$ cat src/rtl/video_wb_arbiter.sv
// video_wb_arbiter: shares one Wishbone master port to RAM between the frame
// writer (m0) and the frame reader (m1). Round-robin ownership with a burst
// limit, LOCK honouring and an ACK watchdog that aborts stalled transfers.
module video_wb_arbiter #(
    parameter int MAX_BURST = 16,   // ACKed transfers per grant before handover
    parameter int TIMEOUT   = 255   // STB cycles allowed without ACK/ERR (1..255)
) (
    input  logic        clk,
    input  logic        RST,

    input  logic        m0_wb_CYC_I,
    input  logic        m0_wb_STB_I,
    input  logic        m0_wb_LOCK_I,
    input  logic        m0_wb_WE_I,
    input  logic [3:0]  m0_wb_SEL_I,
    input  logic [31:0] m0_wb_ADR_I,
    input  logic [31:0] m0_wb_DAT_I,
    output logic        m0_wb_ACK_O,
    output logic        m0_wb_ERR_O,
    output logic [31:0] m0_wb_DAT_O,

    input  logic        m1_wb_CYC_I,
    input  logic        m1_wb_STB_I,
    input  logic        m1_wb_LOCK_I,
    input  logic        m1_wb_WE_I,
    input  logic [3:0]  m1_wb_SEL_I,
    input  logic [31:0] m1_wb_ADR_I,
    input  logic [31:0] m1_wb_DAT_I,
    output logic        m1_wb_ACK_O,
    output logic        m1_wb_ERR_O,
    output logic [31:0] m1_wb_DAT_O,

    output logic        s_wb_CYC_O,
    output logic        s_wb_STB_O,
    output logic        s_wb_LOCK_O,
    output logic        s_wb_WE_O,
    output logic [3:0]  s_wb_SEL_O,
    output logic [31:0] s_wb_ADR_O,
    output logic [31:0] s_wb_DAT_O,
    input  logic        s_wb_ACK_I,
    input  logic        s_wb_ERR_I,
    input  logic [31:0] s_wb_DAT_I,

    output logic [1:0]  grant,
    output logic        timeout_err
);

    localparam int BW = $clog2(MAX_BURST + 1);
    localparam logic [BW-1:0] BURST_MAX = BW'(MAX_BURST);
    localparam logic [7:0]    WD_LAST   = 8'(TIMEOUT - 1);

    typedef enum logic [1:0] {IDLE, OWN0, OWN1, GAP} state_t;

    state_t        state_reg, state_next;
    logic          last_reg, last_next;          // 0 = m0 owned last, 1 = m1
    logic [BW-1:0] burst_cnt_reg, burst_cnt_next;
    logic [7:0]    wd_cnt_reg, wd_cnt_next;

    logic own_active;
    logic own_cyc, own_stb, own_lock, other_cyc;
    logic burst_full;
    logic wd_fire;
    logic [1:0] ack_vec, err_vec;

    assign own_active = (state_reg == OWN0) || (state_reg == OWN1);
    assign burst_full = (burst_cnt_reg == BURST_MAX);

    // Select the current owner's request lines and the competitor's CYC.
    always_comb begin
        own_cyc   = m0_wb_CYC_I;
        own_stb   = m0_wb_STB_I;
        own_lock  = m0_wb_LOCK_I;
        other_cyc = m1_wb_CYC_I;
        if (state_reg == OWN1) begin
            own_cyc   = m1_wb_CYC_I;
            own_stb   = m1_wb_STB_I;
            own_lock  = m1_wb_LOCK_I;
            other_cyc = m0_wb_CYC_I;
        end
    end

    // A response from the slave in the final watchdog cycle beats the abort.
    assign wd_fire = own_active && own_stb && (wd_cnt_reg == WD_LAST)
                     && !s_wb_ACK_I && !s_wb_ERR_I;

    // Register state, round-robin history, burst and watchdog counters.
    always_ff @(posedge clk or posedge RST) begin
        if (RST) begin
            state_reg     <= IDLE;
            last_reg      <= 1'b1;
            burst_cnt_reg <= '0;
            wd_cnt_reg    <= '0;
        end else begin
            state_reg     <= state_next;
            last_reg      <= last_next;
            burst_cnt_reg <= burst_cnt_next;
            wd_cnt_reg    <= wd_cnt_next;
        end
    end

    // Arbitration, handover conditions and counter updates.
    always_comb begin
        state_next     = state_reg;
        last_next      = last_reg;
        burst_cnt_next = burst_cnt_reg;
        wd_cnt_next    = wd_cnt_reg;
        case (state_reg)
            OWN0, OWN1: begin
                // The burst limit uses the registered count, so it only
                // takes effect in the cycle after the limiting ACK.
                if (!own_cyc || (burst_full && other_cyc && !own_lock) || wd_fire) begin
                    state_next     = GAP;
                    burst_cnt_next = '0;
                    wd_cnt_next    = '0;
                end else begin
                    if (s_wb_ACK_I && !burst_full) begin
                        burst_cnt_next = burst_cnt_reg + BW'(1);
                    end
                    if (s_wb_ACK_I || s_wb_ERR_I) begin
                        wd_cnt_next = '0;
                    end else if (own_stb) begin
                        wd_cnt_next = wd_cnt_reg + 8'd1;
                    end
                end
            end
            default: begin
                // IDLE and GAP arbitrate identically; GAP only lasts one cycle
                // because every path out of it leaves the state.
                state_next     = IDLE;
                burst_cnt_next = '0;
                wd_cnt_next    = '0;
                if (m0_wb_CYC_I && m1_wb_CYC_I) begin
                    state_next = last_reg ? OWN0 : OWN1;
                    last_next  = ~last_reg;
                end else if (m0_wb_CYC_I) begin
                    state_next = OWN0;
                    last_next  = 1'b0;
                end else if (m1_wb_CYC_I) begin
                    state_next = OWN1;
                    last_next  = 1'b1;
                end
            end
        endcase
    end

    // Route the owner's bus to the slave; nothing is driven without an owner.
    always_comb begin
        s_wb_CYC_O  = 1'b0;
        s_wb_STB_O  = 1'b0;
        s_wb_LOCK_O = 1'b0;
        s_wb_WE_O   = 1'b0;
        s_wb_SEL_O  = '0;
        s_wb_ADR_O  = '0;
        s_wb_DAT_O  = '0;
        case (state_reg)
            OWN0: begin
                s_wb_CYC_O  = m0_wb_CYC_I;
                s_wb_STB_O  = m0_wb_STB_I;
                s_wb_LOCK_O = m0_wb_LOCK_I;
                s_wb_WE_O   = m0_wb_WE_I;
                s_wb_SEL_O  = m0_wb_SEL_I;
                s_wb_ADR_O  = m0_wb_ADR_I;
                s_wb_DAT_O  = m0_wb_DAT_I;
            end
            OWN1: begin
                s_wb_CYC_O  = m1_wb_CYC_I;
                s_wb_STB_O  = m1_wb_STB_I;
                s_wb_LOCK_O = m1_wb_LOCK_I;
                s_wb_WE_O   = m1_wb_WE_I;
                s_wb_SEL_O  = m1_wb_SEL_I;
                s_wb_ADR_O  = m1_wb_ADR_I;
                s_wb_DAT_O  = m1_wb_DAT_I;
            end
            default: ;
        endcase
    end

    assign grant       = {state_reg == OWN1, state_reg == OWN0};
    assign timeout_err = wd_fire;

    // Responses only reach the master that currently owns the bus.
    generate
        for (genvar gi = 0; gi < 2; gi++) begin : g_resp
            assign ack_vec[gi] = grant[gi] & s_wb_ACK_I;
            assign err_vec[gi] = grant[gi] & (s_wb_ERR_I | wd_fire);
        end
    endgenerate

    assign m0_wb_ACK_O = ack_vec[0];
    assign m0_wb_ERR_O = err_vec[0];
    assign m1_wb_ACK_O = ack_vec[1];
    assign m1_wb_ERR_O = err_vec[1];
    assign m0_wb_DAT_O = s_wb_DAT_I;
    assign m1_wb_DAT_O = s_wb_DAT_I;

endmodule
$ cat config.mk
export PLATFORM = asap7
export DESIGN_NAME = video_wb_arbiter
export DESIGN_NICKNAME = d
export VERILOG_FILES = /design/src/rtl/video_wb_arbiter.sv
export SDC_FILE = /design/constraint.sdc
export NUM_CORES = 1
export LEC_CHECK = 0
export BUFFER_PORTS_ARGS = -buffer_cell BUFx2_ASAP7_75t_R
export CAP_MARGIN = 10
export CORE_MARGIN = 1.2
export CORE_UTILIZATION = 34
export CORNER = WC
export CTS_BUF_LIST = BUFx16f_ASAP7_75t_R
export DETAILED_ROUTE_END_ITERATION = 8
export PLACE_DENSITY = 0.93
export SYNTH_ARGS = -nofsm -noshare
export SYNTH_HDL_FRONTEND = slang
export SYNTH_SLANG_ARGS = --single-unit
$ cat constraint.sdc
# times in ps, capacitances in fF
create_clock -name clk -period 490 [get_ports clk]
set_input_delay 49 -clock clk [delete_from_list [all_inputs] [get_ports clk]]
set_output_delay 49 -clock clk [all_outputs]
set_load 1 [all_outputs]
==> results of run 1 <==
-- worst max-delay path by stage --
stage / startpoint / endpoint / slack (ps) / depth (start not counted)
3_3_place_gp: wd_cnt_reg[1]$_DFFE_PP0P_ / wd_cnt_reg[3]$_DFFE_PP0P_ / 54 / 5
6_report: state_reg[1]$_DFFE_PP0P_ / s_wb_ADR_O[6] / 18 / 6
3_5_place_dp: wd_cnt_reg[1]$_DFFE_PP0P_ / wd_cnt_reg[3]$_DFFE_PP0P_ / 47 / 5
5_1_grt: state_reg[1]$_DFFE_PP0P_ / s_wb_DAT_O[20] / 0.7 / 6
2_1_floorplan: wd_cnt_reg[1]$_DFFE_PP0P_ / wd_cnt_reg[2]$_DFFE_PP0P_ / 40 / 6
4_1_cts: state_reg[1]$_DFFE_PP0P_ / s_wb_DAT_O[14] / 7 / 6
-- cell type report --
type                            count  area, um2  share of cell area
Sequential cell                    16       6.07               0.136
Inverter                           13      0.583              0.0130
Multi-Input combinational cell    148       17.3               0.387
Clock buffer                        3      0.962              0.0215
Tie cell                           16      0.700              0.0157
Timing Repair Buffer              233       17.1               0.383
Tap cell                           68       1.98              0.0444
-- where the power goes --
group,internal [mW],switching [mW]
clock,0.0330,0.0115
combinational,0.127,0.130
sequential,0.0260,0.00451
-- per-stage QoR --
stage          worst slack [ps]  hold WS [ps]  cells
2_1_floorplan              39.9          57.7    275
3_3_place_gp               54.1          93.1    493
3_5_place_dp               46.9          93.3    493
4_1_cts                    7.05          40.4    496
5_1_grt                   0.722          44.6    497
6_report                   18.1          42.0    497
-- worst max-delay path, cell delays in order, from the launching register on --
cell and delay, ps:
DFFASRHQNx1 108, INVx1 49, NAND2x1 34, INVx2 25
BUFx2 62, AO22x1 56, BUFx2 35
-- per-layer routing --
layer | track usage | up-vias | part of all wire
M2 | 0.193 | 1692 | 0.24
M1 | - | 1214 | -
M5 | 0.126 | 46 | 0.19
M4 | 0.0813 | 200 | 0.17
M6 | 0.0127 | 0 | 0.0096
M3 | 0.228 | 379 | 0.39
M7 | 0 | - | 0
-- logic make-up (layout without fill, tap and decap cells) --
kind of cell | Yosys count | after routing | synth area share
other cells | 1 | 16 | 0.00145
buf+inv | 95 | 249 | 0.224
xor+xnor | 6 | 6 | 0.0319
simple gates | 45 | 45 | 0.138
compound gates | 97 | 97 | 0.404
flops | 16 | 16 | 0.201
-- cell usage in the layout (no fill, tap or decap) --
cell | synthesis | routed
AND2x2 | 6 | 6
AND3x1 | 11 | 11
AND4x2 | 1 | 1
AND5x1 | 1 | 1
AO21x1 | 4 | 4
AO22x1 | 70 | 70
AO32x1 | 1 | 1
AOI21x1 | 3 | 3
BUFx16f | 0 | 3
BUFx2 | 79 | 229
BUFx3 | 0 | 3
BUFx6f | 3 | 1
DFFASRHQNx1 | 16 | 16
INVx1 | 13 | 12
INVx2 | 0 | 1
NAND2x1 | 5 | 5
NOR2x1 | 6 | 6
OA211x2 | 5 | 5
OA21x2 | 4 | 4
OAI21x1 | 9 | 9
OAI22x1 | 1 | 1
OR2x2 | 2 | 2
OR2x4 | 2 | 2
OR3x1 | 7 | 7
OR3x2 | 1 | 1
OR5x1 | 3 | 3
TIEHIx1 | 1 | 16
XNOR2x2 | 3 | 3
XOR2x2 | 3 | 3
-- timing repair --
item / in CTS / in global routing
resized for setup: 0 / 1
hold buffers: 0 / 0
setup buffers: 0 / 1
setup endpoints to repair: 0 / 12
==> impl_metrics.ini, run 1 <==
[logic_synthesis]
yosysTopAreaCellShare = 0.304
synthesis.area_um2 = 30.2
synth_seq_cells = 16
ys.flop_type = DFFASRHQNx1
synth_common_cells = BUFx2, AO22x1, DFFASRHQNx1
synthTopCellsByArea = AO22x1, DFFASRHQNx1, BUFx2
synth.avg_cell_area_um2 = 0.116
yosysUniqueCellTypes = 26
yosysWarnings = 1
yosysMostFrequentCell = BUFx2
syn-instance-count = 260
synth-async-reset-ratio = 1.00
synth_top_area_cell = AO22x1
seq_area_frac_synth = 0.201

[placed_design]
io_buffers = 226
dpl.hpwl_um = 1370
place_area_um2 = 43.7
gp_congestion = 0.579

[min_path]
hold_end = state_reg[0]$_DFFE_PP0P_
hold_class = in2reg
holdPathStages = 3
holdCritStartpoint = m0_wb_CYC_I

[route]
ant_nets = 0
drc = 0
vias_per_cell = 7.10
drt-m2-wl_um = 370
dr.pass1.iters = 2
totalWireLength_um = 1560
m3_length_um = 602
vias = 3531
m4_length_um = 271
drt-initial-drc-count = 48
post_drt_wl_per_cell_um = 3.13

[clock_tree]
cts_buffers = 3
clkTransAtPathRegs_ps = 13
cts_max_level = 1
cts_root_buf = BUFx16f
clkLatencyLatePin_ps = 49
clockBufferDepth = 2
cts.sinks = 16
cts_tree = done

[worst_setup_path]
ff2ff_path_depth = 5
end_kind = output port
startpoint_type = flop
r2r_slack_ps = 53
r2r_end = wd_cnt_reg[3]$_DFFE_PP0P_
arrival_ps = 423
r2r-start = wd_cnt_reg[2]$_DFFE_PP0P_
path_class = reg2out
critPathRequiredTime_ps = 441
cp_max_fo = 21

[floorplanning]
core_region_area_um2 = 85.8
die_w_um = 11.8
ios = 323
start_util = 0.352
placementRows = 34
dieArea_um2 = 140
die_y_um = 11.8

[timing]
clock_skew_ps = 1.62
slew_headroom = 0.322
period_minus_slack_ps = 472
setup_viol = 0
fmax_ghz = 2.12
min_period_over_period = 0.963
tightestPinTransition_ps = 217
finalSetupTns_ps = 0
rsz0062_at_grt = false
report.final.hold_viol_count = 0
final_max_slew_viol_count = 0

[power]
p_total_uw = 333
leakage_nw = 505
ir_worst_vdd_mv = 2.27
p_per_area_mw_per_mm2 = 7450

[finish]
largest_register_ffs = 8
drive_gt1_frac = 0.615
antenna_cells = 0
area_growth_pct = 48.1
final_util = 0.521
fin_nets = 611
final_area_um2 = 44.7
fillCellCount = 419

[global_routing]
track_usage = 0.126
grt_start_max_net_pins = 33
grt_pass1_wl_um = 2090
overflow = 0
first_global_vias = 3340

[run]
drv_cap = 0

[status]
run_status = finished, final reports clean
Note: power is estimated with default switching activity, not from simulation.
==> run 2, diff against run 1 <==
--- a/config.mk
+++ b/config.mk
@@ -10,7 +10,7 @@
 export CORE_MARGIN = 1.2
 export CORE_UTILIZATION = 34
 export CORNER = WC
-export CTS_BUF_LIST = BUFx16f_ASAP7_75t_R
+export CTS_BUF_LIST = BUFx8_ASAP7_75t_R
 export DETAILED_ROUTE_END_ITERATION = 8
 export PLACE_DENSITY = 0.93
 export SYNTH_ARGS = -nofsm -noshare
==> run 2 against run 1 <==
Wire length about the same. Combinational power about the same. Register-to-register slack worse by 23 ps. Global-route usage is essentially flat. Via count is 0.14% lower. Maximum frequency is 0.16% lower. Clock skew up 0.13 ps. Count of clock-buffer cells in the layout is the same. Sequential share of layout area is 0.098 points higher.
==> impl_metrics.ini, run 2 (synthesis gave the netlist of run 1 again) <==
[status]
run_status = finished, final reports clean

[finish]
antenna_cells = 0
layout_commonest_cell = BUFx2
fin_nets = 612
final_area_um2 = 44.4
drive_gt1_frac = 0.619
final_cell_mix = BUFx2, AO22x1, DFFASRHQNx1, TIEHIx1
fillCellCount = 427
largest_register_ffs = 8
stdcell_count = 498
area_growth_pct = 47.1

[worst_setup_path]
path_class = reg2out
cp_max_fo = 6
ff2ff_path_depth = 6
slowest_delay_ps = 104
crit_buf_inv = 1
startpoint_type = flop
critPathRequiredTime_ps = 441
crit_chain = OR3x2 -> OR5x1 -> AOI21x1 -> OA21x2 -> BUFx2
r2r_end = wd_cnt_reg[3]$_DFFE_PP0P_
end_kind = output port
crit_family = simple AND/OR/NAND/NOR gates
critPathSlowestCell = DFFASRHQNx1
arrival_ps = 424
r2r_slack_ps = 30
r2r-start = wd_cnt_reg[2]$_DFFE_PP0P_

[power]
p_per_area_mw_per_mm2 = 7080
p_seq_frac = 0.097
leakage_nw = 497
power.switching_uw = 144
swShare = 0.458
p_clk_frac = 0.081
ir_worst_vdd_mv = 1.99
pwr-share-comb = 0.821
p_int_uw = 170

[timing]
tightestPinTransition_ps = 218
rsz0062_at_grt = false
slew_headroom = 0.319
whs_ps = 27.9
finalSetupTns_ps = 0
fmax_ghz = 2.12
report.final.hold_viol_count = 0
min_period_over_period = 0.965
clock_skew_ps = 1.75
final_max_slew_viol_count = 0
period_minus_slack_ps = 473
setup_viol = 0

[global_routing]
grt_start_max_net_pins = 33
track_usage = 0.126
first_global_vias = 3346
grt_pass1_wl_um = 2090
overflow = 0

[clock_tree]
clockBufferDepth = 2
clkLatencyLatePin_ps = 61
cts_tree = done
cts_root_buf = BUFx8
clkTransAtPathRegs_ps = 19
cts_buffers = 3
cts.sinks = 16
cts_max_level = 1

[route]
totalWireLength_um = 1560
post_drt_wl_per_cell_um = 3.12
dr.pass1.iters = 4
vias = 3526
vias_per_cell = 7.08
drt-initial-drc-count = 60
ant_nets = 0
drc = 0

[placed_design]
dpl.hpwl_um = 1370
place_area_um2 = 43.7
place_inst = 493
gp_congestion = 0.579
io_buffers = 226

[floorplanning]
die_y_um = 11.8
dieArea_um2 = 140
die_w_um = 11.8
placementRows = 34
ios = 323
start_util = 0.352
core_region_area_um2 = 85.8

[min_path]
holdPathStages = 3
hold_class = in2reg
holdCritStartpoint = m0_wb_CYC_I
hold_end = state_reg[0]$_DFFE_PP0P_

[run]
drv_cap = 0
run 2: changes by cell type in the layout (fill, tap and decap cells not counted), sizes merged:
cell,change
BUF,+1
run 2: worst max path at each step:
stage | from | end | slack, ps | depth (start not counted)
after CTS | state_reg[1]$_DFFE_PP0P_ | s_wb_DAT_O[20] | 6 | 6
after detailed placement | wd_cnt_reg[1]$_DFFE_PP0P_ | wd_cnt_reg[3]$_DFFE_PP0P_ | 47 | 5
after global placement | wd_cnt_reg[1]$_DFFE_PP0P_ | wd_cnt_reg[3]$_DFFE_PP0P_ | 54 | 5
after floorplan | wd_cnt_reg[1]$_DFFE_PP0P_ | wd_cnt_reg[2]$_DFFE_PP0P_ | 40 | 6
after global routing | state_reg[0]$_DFFE_PP0P_ | s_wb_DAT_O[14] | 2 | 5
final | wd_cnt_reg[2]$_DFFE_PP0P_ | m1_wb_ERR_O | 17 | 5
run 2: area by class of cell:
type / instances / area, um2 / share of cell area
Clock buffer: 3 / 0.525 / 0.0118
Tie cell: 16 / 0.700 / 0.0158
Tap cell: 68 / 1.98 / 0.0447
Timing Repair Buffer: 234 / 17.2 / 0.388
Sequential cell: 16 / 6.07 / 0.137
Inverter: 13 / 0.598 / 0.0135
Multi-Input combinational cell: 148 / 17.3 / 0.390
run 2: worst reg2reg max path, stage by stage, from the launching register on:
cell and delay [ps]:
DFFASRHQNx1 104, OR3x2 77, OR5x1 85, BUFx2 42
AO21x1 42, AND4x2 43, OA211x2 62
run 2: power groups by stage:
stage / Clock [mW] / Sequential [mW] / Combinational (mW)
global placement: 0 / 0.0304 / 0.260
floorplan: 0 / 0.0311 / 0.143
detailed placement: 0 / 0.0307 / 0.260
finish: 0.0256 / 0.0306 / 0.258
global route: 0.0267 / 0.0310 / 0.273
CTS: 0.0257 / 0.0303 / 0.263
run 2: per-layer routing:
layer  track usage  vias up  wire, um
M7               0        -         0
M6          0.0127        0        15
M5           0.122       46       290
M4          0.0816      202       271
M3           0.230      398       616
M2           0.192     1664       361
M1               -     1216         -
run 2: repair_timing:
item | in CTS | in global routing
setup buffers | 1 | 1
endpoints found under the setup margin | 3 | 60
resized for setup | 1 | 2
hold endpoints to repair | 0 | 0
hold buffers | 0 | 0
pin swaps | 0 | 1
run 2: through the flow:
step	power, mW	setup slack (ps)	util
global route	0.331	2.02	0.518
floorplan	0.174	39.9	-
CTS	0.319	6.09	0.516
global placement	0.291	54.1	0.509
detailed placement	0.291	46.9	0.509
finish	0.314	17.3	0.518
